This run uses the ASAP7 PDK with modified .lib files. The gates' delay, capacitance and power values were changed, so the results differ from those of the original ASAP7. The other PDK files (.lef, .gds, wire RC) are unchanged.

## config.mk

```make
export PLATFORM = asap7
export DESIGN_NAME = mem_port_sched
export DESIGN_NICKNAME = d
export VERILOG_FILES = /design/src/rtl/mem_port_sched.sv
export SDC_FILE = /design/constraint.sdc
export NUM_CORES = 1
export LEC_CHECK = 0
export ABC_CLOCK_PERIOD_IN_PS = 280
export BUFFER_PORTS_ARGS = -buffer_cell BUFx2_ASAP7_75t_R
export CAP_MARGIN = 20
export CORE_AREA = 3 3 10.7 10.9
export CORNER = TC
export DETAILED_ROUTE_END_ITERATION = 8
export DIE_AREA = 0 0 13.7 13.9
export PLACE_DENSITY_LB_ADDON = 0.15
export SLEW_MARGIN = 25
export SYNTH_ARGS = -nofsm -noshare
export SYNTH_HDL_FRONTEND = slang
export SYNTH_SLANG_ARGS = --single-unit
export TC_NLDM_LIB_FILES = /design/modified/asap7sc7p5t_AO_RVT_TT_nldm_211120.lib /design/modified/asap7sc7p5t_INVBUF_RVT_TT_nldm_220122.lib /design/modified/asap7sc7p5t_OA_RVT_TT_nldm_211120.lib /design/modified/asap7sc7p5t_SIMPLE_RVT_TT_nldm_211120.lib /design/modified/asap7sc7p5t_SEQ_RVT_TT_nldm_220123.lib
```

## constraint.sdc

```tcl
# times in ps, capacitances in fF
create_clock -name clk -period 280 [get_ports clk]
set_clock_uncertainty 15 [all_clocks]
set_input_delay 14 -clock clk [delete_from_list [all_inputs] [get_ports clk]]
set_output_delay 14 -clock clk [all_outputs]
set_load 2 [all_outputs]
```

## src/rtl/mem_port_sched.sv

```systemverilog
// Arbiter/sequencer for the single-port RAM shared by the IF stage (reads) and MEM stage (r/w).
// Optional MEM_PORT_SCHED_POSTED_WRITE_EN: MEM writes ack in their strobe cycle and skip DONE.
module mem_port_sched #(
    parameter int unsigned WAIT_CYCLES = 1,
    parameter int unsigned STARVE_MAX  = 3
) (
    input  logic       clk,
    input  logic       reset,
    input  logic       if_req,
    input  logic [7:0] if_addr,
    output logic       if_ack,
    output logic [7:0] if_rdata,
    input  logic       mem_req,
    input  logic       mem_we,
    input  logic [7:0] mem_addr,
    input  logic [7:0] mem_wdata,
    output logic       mem_ack,
    output logic [7:0] mem_rdata,
    output logic [7:0] ram_addr,
    output logic [7:0] ram_wdata,
    output logic       ram_re,
    output logic       ram_we,
    input  logic [7:0] ram_rdata,
    output logic       stall_if,
    output logic       stall_mem,
    output logic       busy
);

    localparam int unsigned WW = (WAIT_CYCLES > 0) ? $clog2(WAIT_CYCLES + 1) : 1;
    localparam int unsigned SW = (STARVE_MAX > 0) ? $clog2(STARVE_MAX + 1) : 1;
    localparam logic [WW-1:0] WAIT_INIT  = WW'(WAIT_CYCLES);
    localparam logic [SW-1:0] STARVE_TOP = SW'(STARVE_MAX);

    typedef enum logic [1:0] {IDLE, BUSY, DONE} state_t;

    state_t        state_q, state_d;
    logic          owner_q, owner_d;  // 1 = MEM owns the current access
    logic          we_q, we_d;
    logic [WW-1:0] wait_q, wait_d;
    logic [SW-1:0] starve_q, starve_d;
    logic [7:0]    addr_q, addr_d;
    logic [7:0]    wdata_q, wdata_d;
    logic [7:0]    if_rdata_q, if_rdata_d;
    logic [7:0]    mem_rdata_q, mem_rdata_d;
    logic          re_q, re_d;
    logic          wstb_q, wstb_d;
    logic          if_wins, mem_wins, posted_wr;

    // IF only beats a contending MEM once MEM has taken STARVE_MAX grants in a row.
    assign if_wins  = if_req && (!mem_req || ((STARVE_MAX != 0) && (starve_q == STARVE_TOP)));
    assign mem_wins = mem_req && !if_wins;

`ifdef MEM_PORT_SCHED_POSTED_WRITE_EN
    assign posted_wr = owner_q && we_q;
`else
    assign posted_wr = 1'b0;
`endif

    always_comb begin
        state_d     = state_q;
        owner_d     = owner_q;
        we_d        = we_q;
        wait_d      = wait_q;
        starve_d    = starve_q;
        addr_d      = addr_q;
        wdata_d     = wdata_q;
        if_rdata_d  = if_rdata_q;
        mem_rdata_d = mem_rdata_q;
        re_d        = 1'b0;
        wstb_d      = 1'b0;
        unique case (state_q)
            IDLE: begin
                if (if_wins || mem_wins) begin
                    owner_d = mem_wins;
                    we_d    = mem_wins && mem_we;
                    addr_d  = mem_wins ? mem_addr : if_addr;
                    wdata_d = mem_wins ? mem_wdata : 8'h00;
                    re_d    = !(mem_wins && mem_we);
                    wstb_d  = mem_wins && mem_we;
                    wait_d  = WAIT_INIT;
                    state_d = BUSY;
                    if (if_wins || !if_req) begin
                        starve_d = '0;
                    end else if (starve_q != STARVE_TOP) begin
                        starve_d = starve_q + 1'b1;
                    end
                end
            end
            BUSY: begin
                if (wait_q == '0) begin
                    if (!we_q) begin
                        if (owner_q) begin
                            mem_rdata_d = ram_rdata;
                        end else begin
                            if_rdata_d = ram_rdata;
                        end
                    end
                    state_d = posted_wr ? IDLE : DONE;
                end else begin
                    wait_d = wait_q - 1'b1;
                end
            end
            DONE: state_d = IDLE;
            default: state_d = IDLE;
        endcase
    end

    always_ff @(posedge clk) begin
        if (reset) begin
            state_q     <= IDLE;
            owner_q     <= 1'b0;
            we_q        <= 1'b0;
            wait_q      <= '0;
            starve_q    <= '0;
            addr_q      <= 8'h00;
            wdata_q     <= 8'h00;
            if_rdata_q  <= 8'h00;
            mem_rdata_q <= 8'h00;
            re_q        <= 1'b0;
            wstb_q      <= 1'b0;
        end else begin
            state_q     <= state_d;
            owner_q     <= owner_d;
            we_q        <= we_d;
            wait_q      <= wait_d;
            starve_q    <= starve_d;
            addr_q      <= addr_d;
            wdata_q     <= wdata_d;
            if_rdata_q  <= if_rdata_d;
            mem_rdata_q <= mem_rdata_d;
            re_q        <= re_d;
            wstb_q      <= wstb_d;
        end
    end

    assign ram_addr  = addr_q;
    assign ram_wdata = wdata_q;
    assign ram_re    = re_q;
    assign ram_we    = wstb_q;
    assign if_rdata  = if_rdata_q;
    assign mem_rdata = mem_rdata_q;
    assign if_ack    = (state_q == DONE) && !owner_q;
`ifdef MEM_PORT_SCHED_POSTED_WRITE_EN
    assign mem_ack   = ((state_q == DONE) && owner_q) || wstb_q;
`else
    assign mem_ack   = (state_q == DONE) && owner_q;
`endif
    assign stall_if  = if_req && !if_ack;
    assign stall_mem = mem_req && !mem_ack;
    assign busy      = (state_q != IDLE);

endmodule
```

## asap7_excerpts/config.mk

```make
# Some lines of asap7/config.mk
# A value set with ?= is a default, which the design's own settings replace.
export DONT_USE_CELLS          = *x1p*_ASAP7* *xp*_ASAP7*
export DONT_USE_CELLS          += SDF* ICG*
export IO_PLACER_H             ?= M4
export IO_PLACER_V             ?= M5
export MIN_ROUTING_LAYER       ?= M2
export MIN_CLK_ROUTING_LAYER   ?= M4
export MAX_ROUTING_LAYER       ?= M7
```

## asap7_excerpts/tech.lef

```lef
# Some lines of asap7/lef/asap7_tech_1x_201209.lef
LAYER M2
  TYPE ROUTING ;
  DIRECTION HORIZONTAL ;
  WIDTH 0.018 ;
  PITCH 0.045 0.036 ;
END M2
LAYER M3
  TYPE ROUTING ;
  DIRECTION VERTICAL ;
  PITCH 0.036 ;
  WIDTH 0.018 ;
END M3
LAYER M4
  TYPE ROUTING ;
  DIRECTION HORIZONTAL ;
  PITCH 0.048 ;
  WIDTH 0.024 ;
END M4
LAYER M5
  TYPE ROUTING ;
  DIRECTION VERTICAL ;
  PITCH 0.048 ;
  WIDTH 0.024 ;
END M5
LAYER M6
  TYPE ROUTING ;
  DIRECTION HORIZONTAL ;
  PITCH 0.064 ;
  WIDTH 0.032 ;
END M6
LAYER M7
  TYPE ROUTING ;
  DIRECTION VERTICAL ;
  PITCH 0.064 ;
  WIDTH 0.032 ;
  TYPE ROUTING ;
  DIRECTION VERTICAL ;
END M7
# Some lines of asap7/lef/asap7sc7p5t_28_R_1x_220121a.lef
SITE asap7sc7p5t
  CLASS CORE ;
  SIZE 0.054 BY 0.270 ;
END asap7sc7p5t
```

## asap7_excerpts/setRC.tcl

```tcl
# Some lines of asap7/setRC.tcl
# Resistance in kohm and capacitance in fF, per um of wire. Final timing uses extracted values instead.
set_layer_rc -layer M2 -resistance 4.62311E-02 -capacitance 1.84542E-01
set_layer_rc -layer M3 -resistance 3.63251E-02 -capacitance 1.53955E-01
set_layer_rc -layer M4 -resistance 2.03083E-02 -capacitance 1.89434E-01
set_layer_rc -layer M5 -resistance 1.93005E-02 -capacitance 1.71593E-01
set_layer_rc -layer M6 -resistance 1.18619E-02 -capacitance 1.76146E-01
set_layer_rc -layer M7 -resistance 1.25311E-02 -capacitance 1.47030E-01
set_wire_rc -signal -resistance 3.23151E-02 -capacitance 1.73323E-01
set_wire_rc -clock -resistance 5.13971E-02 -capacitance 1.44549E-01
```

## asap7_excerpts/modified/cells.lib

```liberty
/* Modified .lib (not the original ASAP7 values) */
/* Excerpt of the modified library that the flow read. Cells: for some kinds of gate, the type with
   the most total area after synthesis (run 1). Some cells of the worst setup path after synthesis
   (run 1) are included. Delay tables are given for some arcs of that path, cut to the rows and
   columns near its slews and loads. Of an arc's conditions, only those that set its delay on the
   path are kept. The other tables are samples, cut to their first index points. Units and nominal
   conditions, the same in each file, are given once. Everything else is left out. */
/* /design/modified/asap7sc7p5t_AO_RVT_TT_nldm_211120.lib (modified) */
library (asap7sc7p5t_AO_RVT_TT_nldm_211120) {
  delay_model : table_lookup;
  capacitive_load_unit (1,ff);
  leakage_power_unit : "1pW";
  time_unit : "1ps";
  voltage_unit : "1V";
  input_threshold_pct_fall : 50;
  input_threshold_pct_rise : 50;
  nom_voltage : 0.7;
  output_threshold_pct_fall : 50;
  output_threshold_pct_rise : 50;
  slew_lower_threshold_pct_fall : 10;
  slew_lower_threshold_pct_rise : 10;
  slew_upper_threshold_pct_fall : 90;
  slew_upper_threshold_pct_rise : 90;
  lu_table_template (delay_template_7x7_x1) {
    variable_1 : input_net_transition;
    variable_2 : total_output_net_capacitance;
  }
  cell (AO22x2_ASAP7_75t_R) {
    area : 0.1458;
    leakage_power () {
      value : 104.472;
    }
    pin (Y) {
      direction : output;
      function : "(A1 * A2) + (B1 * B2)";
      timing () {
        related_pin : "A1";
        timing_sense : positive_unate;
        timing_type : combinational;
        cell_rise (delay_template_7x7_x1) {
          index_1 ("5, 10, 20");
          index_2 ("1.44, 2.88, 5.76");
          values ( \
            "25.3126, 29.671, 37.1142", \
            "26.67, 31.0245, 38.4671", \
            "29.3694, 33.7174, 41.1602" \
          );
        }
      }
    }
    pin (A1) {
      direction : input;
      capacitance : 0.428563;
    }
    pin (A2) {
      direction : input;
      capacitance : 0.46929;
    }
    pin (B1) {
      direction : input;
      capacitance : 0.458732;
    }
    pin (B2) {
      direction : input;
      capacitance : 0.491308;
    }
  }
}
/* /design/modified/asap7sc7p5t_INVBUF_RVT_TT_nldm_220122.lib (modified) */
library (asap7sc7p5t_INVBUF_RVT_TT_nldm_211120) {
  lu_table_template (delay_template_7x7_x1) {
    variable_1 : input_net_transition;
    variable_2 : total_output_net_capacitance;
  }
  power_lut_template (power_template_7x7_x1) {
    variable_1 : input_transition_time;
    variable_2 : total_output_net_capacitance;
  }
  cell (BUFx2_ASAP7_75t_R) {
    area : 0.0729;
    leakage_power () {
      value : 99.591;
    }
    pin (Y) {
      direction : output;
      function : "A";
    }
    pin (A) {
      direction : input;
      capacitance : 0.45948;
    }
  }
  cell (BUFx3_ASAP7_75t_R) {
    area : 0.08748;
    pin (Y) {
      direction : output;
      function : "A";
      timing () {
        related_pin : "A";
        timing_sense : positive_unate;
        timing_type : combinational;
        cell_fall (delay_template_7x7_x1) {
          index_1 ("10, 20");
          index_2 ("1.44, 2.88, 5.76, 11.52");
          values ( \
            "19.7995, 22.2117, 26.2695, 33.4759", \
            "23.7843, 26.1753, 30.2106, 37.2342" \
          );
        }
      }
    }
    pin (A) {
      direction : input;
      capacitance : 0.541447;
    }
  }
  cell (BUFx4f_ASAP7_75t_R) {
    area : 0.11664;
    pin (Y) {
      direction : output;
      function : "A";
      timing () {
        related_pin : "A";
        timing_sense : positive_unate;
        timing_type : combinational;
        cell_fall (delay_template_7x7_x1) {
          index_1 ("10, 20");
          index_2 ("2.88, 5.76, 11.52");
          values ( \
            "20.9177, 24.083, 29.7213", \
            "24.7763, 28.0161, 33.6404" \
          );
        }
      }
    }
    pin (A) {
      direction : input;
      capacitance : 0.863603;
    }
  }
  cell (INVx1_ASAP7_75t_R) {
    area : 0.04374;
    leakage_power () {
      value : 30.1837;
    }
    pin (Y) {
      direction : output;
      function : "!A";
      timing () {
        related_pin : "A";
        timing_sense : negative_unate;
        timing_type : combinational;
        cell_fall (delay_template_7x7_x1) {
          index_1 ("20, 40, 80, 160");
          index_2 ("1.44, 2.88, 5.76");
          values ( \
            "13.3743, 18.4017, 27.697", \
            "17.8226, 24.5832, 35.049", \
            "23.7179, 33.1966, 47.1425", \
            "31.2389, 44.3655, 63.7283" \
          );
        }
      }
      internal_power () {
        related_pin : "A";
        rise_power (power_template_7x7_x1) {
          index_1 ("5, 10");
          index_2 ("0.72, 1.44, 2.88");
          values ( \
            "0.128871, 0.132242, 0.13452", \
            "0.123211, 0.126392, 0.127366" \
          );
        }
      }
    }
    pin (A) {
      direction : input;
      capacitance : 0.446348;
    }
  }
}
/* /design/modified/asap7sc7p5t_OA_RVT_TT_nldm_211120.lib (modified) */
library (asap7sc7p5t_OA_RVT_TT_nldm_211120) {
  lu_table_template (delay_template_7x7_x1) {
    variable_1 : input_net_transition;
    variable_2 : total_output_net_capacitance;
  }
  power_lut_template (power_template_7x7_x1) {
    variable_1 : input_transition_time;
    variable_2 : total_output_net_capacitance;
  }
  cell (OA211x2_ASAP7_75t_R) {
    area : 0.11664;
    leakage_power () {
      value : 80.8075;
    }
    pin (Y) {
      direction : output;
      function : "(A1 * B * C) + (A2 * B * C)";
      timing () {
        related_pin : "B";
        timing_sense : positive_unate;
        timing_type : combinational;
        when : "(A1 * !A2 * C)";
        cell_rise (delay_template_7x7_x1) {
          index_1 ("10, 20");
          index_2 ("1.44, 2.88");
          values ( \
            "32.3835, 37.1468", \
            "35.1341, 39.8951" \
          );
        }
      }
      internal_power () {
        related_pin : "C";
        when : "(!A1 * A2 * B)";
        rise_power (power_template_7x7_x1) {
          index_1 ("5, 10, 20");
          index_2 ("1.44, 2.88, 5.76");
          values ( \
            "0.24266, 0.250631, 0.260814", \
            "0.240118, 0.248268, 0.259152", \
            "0.238308, 0.245833, 0.256062" \
          );
        }
      }
    }
    pin (A1) {
      direction : input;
      capacitance : 0.47833;
    }
    pin (A2) {
      direction : input;
      capacitance : 0.50657;
    }
    pin (B) {
      direction : input;
      capacitance : 0.385936;
    }
    pin (C) {
      direction : input;
      capacitance : 0.396365;
    }
  }
}
/* /design/modified/asap7sc7p5t_SIMPLE_RVT_TT_nldm_211120.lib (modified) */
library (asap7sc7p5t_SIMPLE_RVT_TT_nldm_211120) {
  lu_table_template (delay_template_7x7_x1) {
    variable_1 : input_net_transition;
    variable_2 : total_output_net_capacitance;
  }
  cell (AND4x1_ASAP7_75t_R) {
    area : 0.10206;
    leakage_power () {
      value : 75.5448;
    }
    pin (Y) {
      direction : output;
      function : "(A * B * C * D)";
      timing () {
        related_pin : "A";
        timing_sense : positive_unate;
        timing_type : combinational;
        cell_rise (delay_template_7x7_x1) {
          index_1 ("5, 10");
          index_2 ("0.72, 1.44, 2.88");
          values ( \
            "25.8879, 29.9427, 36.8044", \
            "26.9974, 31.087, 37.8981" \
          );
        }
      }
    }
    pin (A) {
      direction : input;
      capacitance : 0.416234;
    }
    pin (B) {
      direction : input;
      capacitance : 0.386765;
    }
    pin (C) {
      direction : input;
      capacitance : 0.384513;
    }
    pin (D) {
      direction : input;
      capacitance : 0.397445;
    }
  }
  cell (NAND2x1_ASAP7_75t_R) {
    area : 0.08748;
    leakage_power () {
      value : 60.2154;
    }
    pin (Y) {
      direction : output;
      function : "(!A) + (!B)";
      timing () {
        related_pin : "B";
        timing_sense : negative_unate;
        timing_type : combinational;
        cell_rise (delay_template_7x7_x1) {
          index_1 ("10, 20");
          index_2 ("0.72, 1.44");
          values ( \
            "10.0604, 13.0369", \
            "13.1753, 16.6121" \
          );
        }
      }
    }
    pin (A) {
      direction : input;
      capacitance : 0.693128;
    }
    pin (B) {
      direction : input;
      capacitance : 0.693232;
    }
  }
  cell (NOR2x1_ASAP7_75t_R) {
    area : 0.08748;
    leakage_power () {
      value : 38.5695;
    }
    pin (Y) {
      direction : output;
      function : "(!A * !B)";
      timing () {
        related_pin : "A";
        timing_sense : negative_unate;
        timing_type : combinational;
        cell_rise (delay_template_7x7_x1) {
          index_1 ("5, 10");
          index_2 ("0.72, 1.44");
          values ( \
            "9.49606, 12.3667", \
            "11.0345, 13.9278" \
          );
        }
      }
    }
    pin (A) {
      direction : input;
      capacitance : 0.710966;
    }
    pin (B) {
      direction : input;
      capacitance : 0.722198;
    }
  }
  cell (OR5x1_ASAP7_75t_R) {
    area : 0.11664;
    leakage_power () {
      value : 39.1793;
    }
    pin (Y) {
      direction : output;
      function : "(A) + (B) + (C) + (D) + (E)";
      timing () {
        related_pin : "E";
        timing_sense : positive_unate;
        timing_type : combinational;
        cell_fall (delay_template_7x7_x1) {
          index_1 ("20, 40, 80");
          index_2 ("0.72, 1.44");
          values ( \
            "55.677, 60.882", \
            "59.3922, 64.613", \
            "64.9665, 70.2839" \
          );
        }
      }
    }
    pin (A) {
      direction : input;
      capacitance : 0.382329;
    }
    pin (B) {
      direction : input;
      capacitance : 0.347554;
    }
    pin (C) {
      direction : input;
      capacitance : 0.346324;
    }
    pin (D) {
      direction : input;
      capacitance : 0.346791;
    }
    pin (E) {
      direction : input;
      capacitance : 0.374399;
    }
  }
}
/* /design/modified/asap7sc7p5t_SEQ_RVT_TT_nldm_220123.lib (modified) */
library (asap7sc7p5t_SEQ_RVT_TT_nldm_220123) {
  lu_table_template (delay_template_7x7) {
    variable_1 : input_net_transition;
    variable_2 : total_output_net_capacitance;
  }
  power_lut_template (passive_power_template_7x1) {
    variable_1 : input_transition_time;
  }
  cell (DFFHQNx1_ASAP7_75t_R) {
    area : 0.2916;
    leakage_power () {
      value : 174.6;
    }
    pin (QN) {
      direction : output;
      function : "IQN";
      timing () {
        related_pin : "CLK";
        timing_sense : non_unate;
        timing_type : rising_edge;
        cell_rise (delay_template_7x7) {
          index_1 ("5, 10");
          index_2 ("1.44, 2.88, 5.76, 11.52");
          values ( \
            "67.8036, 78.2003, 95.6333, 126.595", \
            "70.0715, 80.4704, 97.901, 128.863" \
          );
        }
      }
    }
    pin (CLK) {
      direction : input;
      capacitance : 0.479483;
      internal_power () {
        when : "(!D * !QN)";
        fall_power (passive_power_template_7x1) {
          index_1 ("5, 10, 20");
          values ( \
            "0.665651, 0.66167, 0.654827" \
          );
        }
      }
    }
    pin (D) {
      direction : input;
      capacitance : 0.56441;
    }
    ff (IQN,IQNN) {
      clocked_on : "CLK";
      next_state : "!D";
    }
  }
}
```

Results with the modified .lib:
# Cells and area after synthesis (run 1), for the excerpt's cell types
# synth_cell_usage
lib_cell,n,total_area_um2
DFFHQNx1,41,11.956
OA211x2,27,3.149
INVx1,45,1.968
NAND2x1,17,1.487
AO22x2,9,1.312
BUFx2,11,0.802
NOR2x1,6,0.525
AND4x1,3,0.306
BUFx4f,2,0.233
OR5x1,2,0.233
BUFx3,2,0.175
other types (10),31,3.280
all cells,196,25.428

# Worst setup path after synthesis (run 1), arc by arc
# No wires, ideal clock.
# synth_launch
path_type,register to register
launch_clock_arrival_ps,0.0
# synth_path_arcs
lib_cell,arc,edge_in_out,in_slew_ps,load_cap_fF,arc_delay_ps
DFFHQNx1,CLK to QN,rise to rise,0.0,3.39,79.0
INVx1,A to Y,rise to fall,54.2,1.98,22.8
OR5x1,E to Y,fall to fall,25.5,0.54,55.4
BUFx3,A to Y,fall to fall,17.4,5.02,28.2
BUFx4f,A to Y,fall to fall,17.2,5.44,26.6
NAND2x1,B to Y,fall to rise,14.9,0.39,10.1
OA211x2,B to Y,rise to rise,15.4,0.56,31.0
# synth_path_end
t_arrival_ps,253.1
required_time_ps,238.3
setup_slack_ps,-14.8

Results with the modified .lib:
==> impl_metrics.yaml, run 1 <==
status:
  outcome: "finished, final reports clean"
clock_tree:
  clkLatencyLatePin_ps: 60
  clk_pin_slew_ps: 47
  cts_tree: "done"
  cts.sinks: 41
  cts_root_buf: "BUFx2"
  h-tree-depth: 2
  numCtsBuffers: 5
  clockBufferDepth: 2
synthesis:
  avgSynthCellArea_um2: 0.130
  synth_cell_types: 21
  yosysWarningCount: 1
  yosysTopAreaCellShare: 0.470
  ys_seq_area_frac: 0.470
  synthTopCellsByCount: "INVx1, DFFHQNx1, OA211x2"
  synth-main-ff-cell: "DFFHQNx1"
  async_reset_ff_frac: 0
  synth_largest_area_cell: "DFFHQNx1"
  netlist_instances: 196
  synth.area.top_cells: "DFFHQNx1, OA211x2, INVx1"
  synth_most_common_cell: "INVx1"
  synth_seq_cells: 41
  synthesis.nets: 233
  synth_area_um2: 25.4
pwr:
  p_sw_frac: 0.256
  power_leakage_nw: 24.5
  pwr-share-seq: 0.517
  powerDensity_nw_per_um2: 11400
  combPwrFrac: 0.245
  internal_power_mw: 0.332
  ir_worst_vdd_mv: 2.94
  clkPwrFrac: 0.239
  power_mw: 0.447
  p_switching_mw: 0.115
grt:
  grt_pass1_wl_um: 1120
  grt_overflow: 0
  grt_usage: 0.0464
  grt_max_degree: 21
  grt_pass1_vias: 2193
routing:
  wl_m3_um: 339
  ant_nets: 0
  vias_per_cell: 5.73
  dr_wl_m4_um: 77
  wl_per_cell_um: 1.87
  routed_wirelength_um: 761
  drt_iter0_markers: 59
  drc: 0
  vias: 2333
  wirelength_m2_um: 258
  firstDrtPassIters: 4
place:
  dp_hpwl_um: 542
  pre_cts_ws_ps: 10.3
  portBuffers: 75
  place_area_um2: 32.3
  dpl.cell_count: 322
  place_congestion: 0.515
cells_and_area:
  syn_to_final_growth_pct: 54.1
  utilization: 0.676
  instances_no_fill: 407
  num-fill-cells: 302
  multi_input_area_um2: 10.3
  ff_latch_area_um2: 12.0
  postLayoutCellArea_um2: 39.2
  antennaDiodeCount: 0
  drive_gt1_frac: 0.615
  nets: 387
worst_setup_path:
  crit_arrival_ps: 324
  start_kind: "flip-flop"
  worstPathMaxFanout: 11
  r2r_start: "state_q[1]$_SDFFE_PP0P_"
  worstSetupStartpoint: "state_q[1]$_SDFFE_PP0P_"
  timing.setup.critical_path_class: "reg2reg"
  endpoint_kind: "flip-flop"
  critical_path_required_ps: 330
die:
  coreArea_um2: 58.0
  rows: 28
  dieArea_um2: 190
  die_y_um: 13.9
  die_w_um: 13.7
  boundaryPins: 76
  initial_utilization: 0.439
sta:
  relSlewSlack: 0.744
  fin_crit_ps: 274
  fin_ws_ps: 6.45
  setup_viol: 0
  fin_crit_sh: 0.977
  grt_setup_unrepaired: "no"
  max_clock_freq_mhz: 3660
  tightest_slew_ps: 81.8
  hold_viol: 0
  final_max_slew_viol_count: 0
hold_path:
  hold_path.startpoint: "reset"
  hold_path.class: "in2reg"
run:
  max_cap_viol_count: 0
-- registers in the layout, summed over array words and instances, names as in the netlist --
signal,count
starve_q,2
if_rdata,8
we_q,1
ram_addr,8
wait_q,1
mem_rdata,8
state_q,2
ram_re,1
ram_wdata,8
owner_q,1
ram_we,1
-- power groups by stage --
stage                     registers (mW)  clock network, mW  logic (mW)
final                              0.231              0.107       0.109
after global routing               0.232              0.114       0.116
after CTS                          0.231              0.109       0.107
after detailed placement           0.240                  0      0.0914
after global placement             0.240                  0      0.0910
after floorplan                    0.241                  0      0.0615
-- worst paths after layout --
path | endpoint | cells past startpoint | slack (ps)
worst max register to register | ram_wdata[6]$_SDFFE_PP0P_ | 4 | 6
worst max-delay path | ram_wdata[6]$_SDFFE_PP0P_ | 4 | 6
worst min register to register | state_q[1]$_SDFFE_PP0P_ | 1 | 50
worst min-delay path | owner_q$_SDFFE_PP0P_ | 4 | 3
-- layout make-up --
| class | count | area share |
|---|---|---|
| clock buffers | 6 | 0.0175 |
| clock inverters | 2 | 0.0112 |
| inverters | 45 | 0.0506 |
| multi-input cells | 94 | 0.262 |
| flip-flops and latches | 41 | 0.305 |
| well taps | 56 | 0.0417 |
| repair buffers | 163 | 0.312 |
-- cell families after synthesis --
logic type	after synthesis	share of synthesized area
simple gates	35	0.126
buf+inv	61	0.131
compound gates	59	0.274
flops	41	0.470
-- critical path: stages (launching register included) --
cell      delay (ps)
DFFHQNx1          85
OA211x2           61
AND2x4            22
OA211x2           54
AO22x2            40
-- layout by cell type (no fill, tap or decap) --
cell and n:
AND2x2 1, AND2x4 1, AND3x1 2, AND4x1 3
AND5x1 1, AO21x1 10, AO221x1 1, AO22x1 8
AO22x2 9, BUFx16f 1, BUFx2 156, BUFx3 9
BUFx6f 3, CKINVDCx5p33 1, DFFHQNx1 41, INVx1 44
INVx2 1, INVx6 1, NAND2x1 17, NOR2x1 5
NOR2x2 1, OA211x2 27, OA21x2 3, OAI21x1 1
OR2x2 2, OR5x1 2
-- stage by stage --
step,TNS (ps),hold WS [ps]
final,0,2.96
after global routing,0,0.178
after CTS,0,0.0431
after detailed placement,0,23.6
after global placement,0,23.4
after floorplan,-69.6,2.81
-- metal layers --
layer,vias to the layer above,track usage,part of all wire
M7,-,0,0
M6,0,0,0
M5,0,0.0324,0.11
M4,65,0.0260,0.10
M3,151,0.0852,0.45
M2,1161,0.0857,0.34
M1,956,-,-
-- timing repair --
action	4_1_cts	5_1_grt
setup endpoints to repair	0	18
setup buffers	0	1
hold buffers	70	6
hold endpoints to repair	39	7
gates resized for setup	0	2
(Power assumes the default switching activity.)
==> run 2: changes to the inputs <==
- CORE_AREA: 3 3 10.7 10.9 -> 1 1 8.7 8.9
- DIE_AREA: 0 0 13.7 13.9 -> 0 0 9.7 9.9
Results with the modified .lib:
==> run 2 against run 1 <==
Against the previous run: global-route usage rose by 2.8 points; sequential share of layout area rose by 0.89 points; worst hold slack better by 1.0 ps; largest cell class is now flip-flops and latches.
==> impl_metrics.yaml, run 2 (synthesized netlist as in run 1, its figures left out) <==
status:
  outcome: "finished, final reports clean"
run:
  max_cap_viol_count: 0
clock_tree:
  cts_setup_buffers: 0
  cts_root_buf: "BUFx2"
  clockBufferDepth: 2
  cts_tree: "done"
  numCtsBuffers: 5
  cts.sinks: 41
  clkLatencyLatePin_ps: 58
  clk_pin_slew_ps: 44
  h-tree-depth: 2
routing:
  vias: 2236
  firstDrtPassIters: 3
  drt_iter0_markers: 43
  drc: 0
  vias_per_cell: 5.65
  wl_per_cell_um: 1.46
  ant_nets: 0
  routed_wirelength_um: 578
place:
  dp_hpwl_um: 384
  place_area_um2: 32.4
  dpl.cell_count: 323
  portBuffers: 75
  place_congestion: 0.524
sta:
  setup_viol: 0
  hold_viol: 0
  fin_crit_ps: 274
  grt_setup_unrepaired: "no"
  finalSetupTns_ps: 0
  max_clock_freq_mhz: 3650
  whs_ps: 4.00
  fin_crit_sh: 0.979
  final_max_slew_viol_count: 0
  tightest_slew_ps: 79.7
  relSlewSlack: 0.751
worst_setup_path:
  cp_top_family: "compound AO/OA/AOI/OAI gates"
  cp_num_buf_inv: 0
  r2r_start: "state_q[1]$_SDFFE_PP0P_"
  start_kind: "flip-flop"
  worstRegToRegCells: 4
  r2r_end: "ram_wdata[5]$_SDFFE_PP0P_"
  crit_arrival_ps: 319
  cp_slowest_stage_delay_ps: 85
  r2r_slack_ps: 6
  timing.setup.critical_path_class: "reg2reg"
  cp_slowest_cell: "DFFHQNx1"
  endpoint_kind: "flip-flop"
  cp_cell_sequence: "OA211x2 -> AND2x2 -> OA211x2 -> AO22x2"
  crit_top_cell: "OA211x2"
  critical_path_required_ps: 325
  worstPathMaxFanout: 11
cells_and_area:
  instances_no_fill: 396
  syn_to_final_growth_pct: 49.8
  postLayoutCellArea_um2: 38.1
  mostFrequentLayoutCells: "BUFx2, INVx1, DFFHQNx1"
  drive_gt1_frac: 0.600
  final_common_cell: "BUFx2"
  utilization: 0.657
  num-fill-cells: 344
  nets: 376
  antennaDiodeCount: 0
die:
  die_y_um: 9.90
  initial_utilization: 0.439
  die_w_um: 9.70
  rows: 28
  boundaryPins: 76
  dieArea_um2: 96.0
  coreArea_um2: 58.0
pwr:
  powerDensity_nw_per_um2: 11700
  power_leakage_nw: 23.9
  ir_worst_vdd_mv: 4.10
hold_path:
  hold_path.startpoint: "ram_rdata[0]"
  hold_path_end: "if_rdata[0]$_SDFFE_PP0P_"
  hold_path.class: "in2reg"
  worstHoldPathCells: 4
grt:
  grt_overflow: 0
  grt_max_degree: 21
  grt_pass1_wl_um: 941
  grt_pass1_vias: 2249
  grt_usage: 0.0747
run 2: cell types whose count changed in the layout (fill, tap and decap cells not counted), sizes merged:
cell / previous run / this run
BUF: 169 / 160
CKINVDC: 1 / 0
INV: 46 / 45
run 2: worst max-delay path by stage:
stage                             from                   endpoint  slack (ps)  cells after the start
4_1_cts        state_q[1]$_SDFFE_PP0P_  ram_wdata[5]$_SDFFE_PP0P_           4                      4
5_1_grt        state_q[0]$_SDFFE_PP0P_                   stall_if         0.4                      4
3_3_place_gp   state_q[1]$_SDFFE_PP0P_  ram_wdata[1]$_SDFFE_PP0P_          17                      4
6_report       state_q[1]$_SDFFE_PP0P_  ram_wdata[5]$_SDFFE_PP0P_           6                      4
2_1_floorplan  state_q[1]$_SDFFE_PP0P_  ram_wdata[0]$_SDFFE_PP0P_          -7                      5
3_5_place_dp   state_q[1]$_SDFFE_PP0P_  ram_wdata[7]$_SDFFE_PP0P_          11                      4
run 2: worst register-to-register path: stages, from the launching register on:
cell      delay, ps
DFFHQNx1         85
OA211x2          56
AND2x2           23
OA211x2          55
AO22x2           41
run 2: per-layer routing:
metal / wire length, um / track usage / share of wire
M2: 225 / 0.155 / 0.39
M3: 259 / 0.144 / 0.45
M4: 50 / 0.0314 / 0.087
M5: 42 / 0.0365 / 0.073
M6: 0 / 0 / 0
M7: 0 / 0 / 0
run 2: power by group:
group          switching (mW)  internal (mW)
registers             0.00562          0.226
clock network          0.0570         0.0526
logic                  0.0442         0.0604
total                   0.107          0.339
run 2: per-stage QoR:
| stage | worst slack [ps] | power, mW |
|---|---|---|
| after floorplan | -7.21 | 0.302 |
| after global placement | 16.8 | 0.331 |
| after detailed placement | 10.5 | 0.331 |
| after CTS | 3.53 | 0.447 |
| after global routing | 0.435 | 0.459 |
| final | 5.84 | 0.445 |
run 2: area by class of cell:
type | instances | area, um2 | area share
repair buffers | 152 | 11.4 | 0.300
inverters | 45 | 1.98 | 0.0521
flip-flops and latches | 41 | 12.0 | 0.314
clock buffers | 8 | 0.933 | 0.0245
multi-input cells | 94 | 10.1 | 0.266
well taps | 56 | 1.63 | 0.0429
run 2: what timing repair did:
item | in CTS | in global routing
endpoints found under the hold margin | 40 | 1
hold buffers | 64 | 1
setup endpoints to repair | 0 | 2
resized for setup | 0 | 0
==> run 3: changes to the inputs <==
- ABC_AREA: not set -> 1
- CORE_AREA: 1 1 8.7 8.9 -> 1 1 9.2 9.4
- DIE_AREA: 0 0 9.7 9.9 -> 0 0 10.2 10.4
Results with the modified .lib:
==> run 3 against run 2 <==
Against the previous run: critical path depth rose by 5; area after synthesis rose by 21%; clock power is essentially flat; critical path type unchanged; flip-flop and latch count unchanged; highest routed layer unchanged; cell count rose by 28%; register-to-register slack better by 4 ps; worst setup slack better by 3.5 ps; die area grew 10%.
==> impl_metrics.yaml, run 3 <==
sta:
  finalSetupTns_ps: 0
  final_max_slew_viol_count: 0
  grt_setup_unrepaired: "no"
  tightest_slew_ps: 96.6
  fin_crit_ps: 271
  relSlewSlack: 0.698
  setup_viol: 0
  max_clock_freq_mhz: 3700
  hold_viol: 0
  fin_crit_sh: 0.967
die:
  die_y_um: 10.4
  boundaryPins: 76
  die_w_um: 10.2
  coreArea_um2: 66.0
  rows: 30
  dieArea_um2: 106
  initial_utilization: 0.464
routing:
  vias: 2610
  drt_iter0_markers: 20
  wl_per_cell_um: 1.30
  routed_wirelength_um: 659
  drc: 0
  vias_per_cell: 5.15
  ant_nets: 0
  firstDrtPassIters: 2
cells_and_area:
  mostFrequentLayoutCells: "BUFx2, INVx1, DFFHQNx1"
  syn_to_final_growth_pct: 52.6
  drive_gt1_frac: 0.535
  utilization: 0.708
  postLayoutCellArea_um2: 46.8
  nets: 483
  final_common_cell: "BUFx2"
  num-fill-cells: 358
  antennaDiodeCount: 0
  instances_no_fill: 507
synthesis:
  async_reset_ff_frac: 0
  avgSynthCellArea_um2: 0.122
  synth_seq_cells: 41
  synth_largest_area_cell: "DFFHQNx1"
  yosysWarningCount: 1
  ys_seq_area_frac: 0.390
  synthesis.nets: 289
  yosysTopAreaCellShare: 0.390
  synth_most_common_cell: "INVx1"
  synth-main-ff-cell: "DFFHQNx1"
  netlist_instances: 252
  synthTopCellsByCount: "INVx1, DFFHQNx1, NAND2x1"
  synth.area.top_cells: "DFFHQNx1, OAI21x1, NAND2x1"
  synth_area_um2: 30.7
  synth_cell_types: 24
place:
  place_area_um2: 37.4
  dp_hpwl_um: 428
  portBuffers: 75
  place_congestion: 0.518
  dpl.cell_count: 385
worst_setup_path:
  critical_path_required_ps: 309
  crit_arrival_ps: 300
  endpoint_kind: "flip-flop"
  start_kind: "flip-flop"
  timing.setup.critical_path_class: "reg2reg"
  worstPathMaxFanout: 8
clock_tree:
  clockBufferDepth: 2
  numCtsBuffers: 5
  h-tree-depth: 2
  clkLatencyLatePin_ps: 57
  clk_pin_slew_ps: 40
  cts.sinks: 41
  cts_tree: "done"
  cts_root_buf: "BUFx2"
pwr:
  ir_worst_vdd_mv: 3.17
  power_leakage_nw: 28.9
  powerDensity_nw_per_um2: 10400
  power_mw: 0.485
grt:
  grt_overflow: 0
  grt_usage: 0.0795
  grt_pass1_wl_um: 1090
  grt_max_degree: 22
  grt_pass1_vias: 2672
run:
  max_cap_viol_count: 0
status:
  outcome: "finished, final reports clean"
hold_path:
  hold_path.class: "in2reg"
==> run 3: cells by family after synthesis <==
| family | count (synthesis) | synth area share |
|---|---|---|
| and+or+nand+nor | 108 | 0.354 |
| buffers and inverters | 66 | 0.118 |
| DFF | 41 | 0.390 |
| AOI/OAI and AO/OA | 37 | 0.138 |
==> run 3: area by class of cell <==
cell class	instances	area, um2	share of cell area
Tap cell	60	1.75	0.0374
Inverter	57	2.57	0.0548
Timing Repair Buffer	196	14.5	0.309
Sequential cell	41	12.0	0.256
Clock buffer	8	0.933	0.0199
Multi-Input combinational cell	145	15.1	0.323
==> run 3: worst max-delay path: stages, from the launching register on <==
cell and delay (ps):
DFFHQNx1 88, NOR2x2 19, NAND2x2 15, BUFx3 31, NAND3x1 14, NAND2x1 15
BUFx2 20, NAND2x1 7, BUFx2 23, NAND2x2 9
==> run 3: worst paths after layout <==
| check | start | end | slack [ps] | cells past startpoint |
|---|---|---|---|---|
| worst max register to register | starve_q[1]$_SDFFE_PP0P_ | ram_addr[1]$_SDFFE_PP0P_ | 9 | 9 |
| worst min-delay path | mem_wdata[7] | ram_wdata[7]$_SDFFE_PP0P_ | 0.7 | 6 |
| worst min register to register | we_q$_SDFFE_PP0P_ | we_q$_SDFFE_PP0P_ | 50 | 1 |
| worst max-delay path | starve_q[1]$_SDFFE_PP0P_ | ram_addr[1]$_SDFFE_PP0P_ | 9 | 9 |
==> run 3: timing repair <==
item / in CTS / in global routing
resized for setup: 0 / 1
setup endpoints to repair: 0 / 11
hold buffers: 101 / 8
setup buffers: 0 / 5
hold endpoints to repair: 39 / 8
==> run 3: layer usage <==
metal / routed length [um] / track usage
M3: 332 / 0.165
M2: 229 / 0.150
M5: 35 / 0.0333
M4: 61 / 0.0409
M7: 0 / 0
M6: 0 / 0
==> run 3: through the flow <==
step	hold WS (ps)	setup WS, ps
after CTS	-15.7	2.88
after global routing	0.0974	0.606
after floorplan	2.05	25.0
after global placement	21.0	30.1
after detailed placement	21.5	24.8
final	0.702	9.37
==> run 3: power breakdown <==
part | switching (mW) | internal, mW
clock | 0.0566 | 0.0526
combinational | 0.0642 | 0.0792
sequential | 0.00599 | 0.226
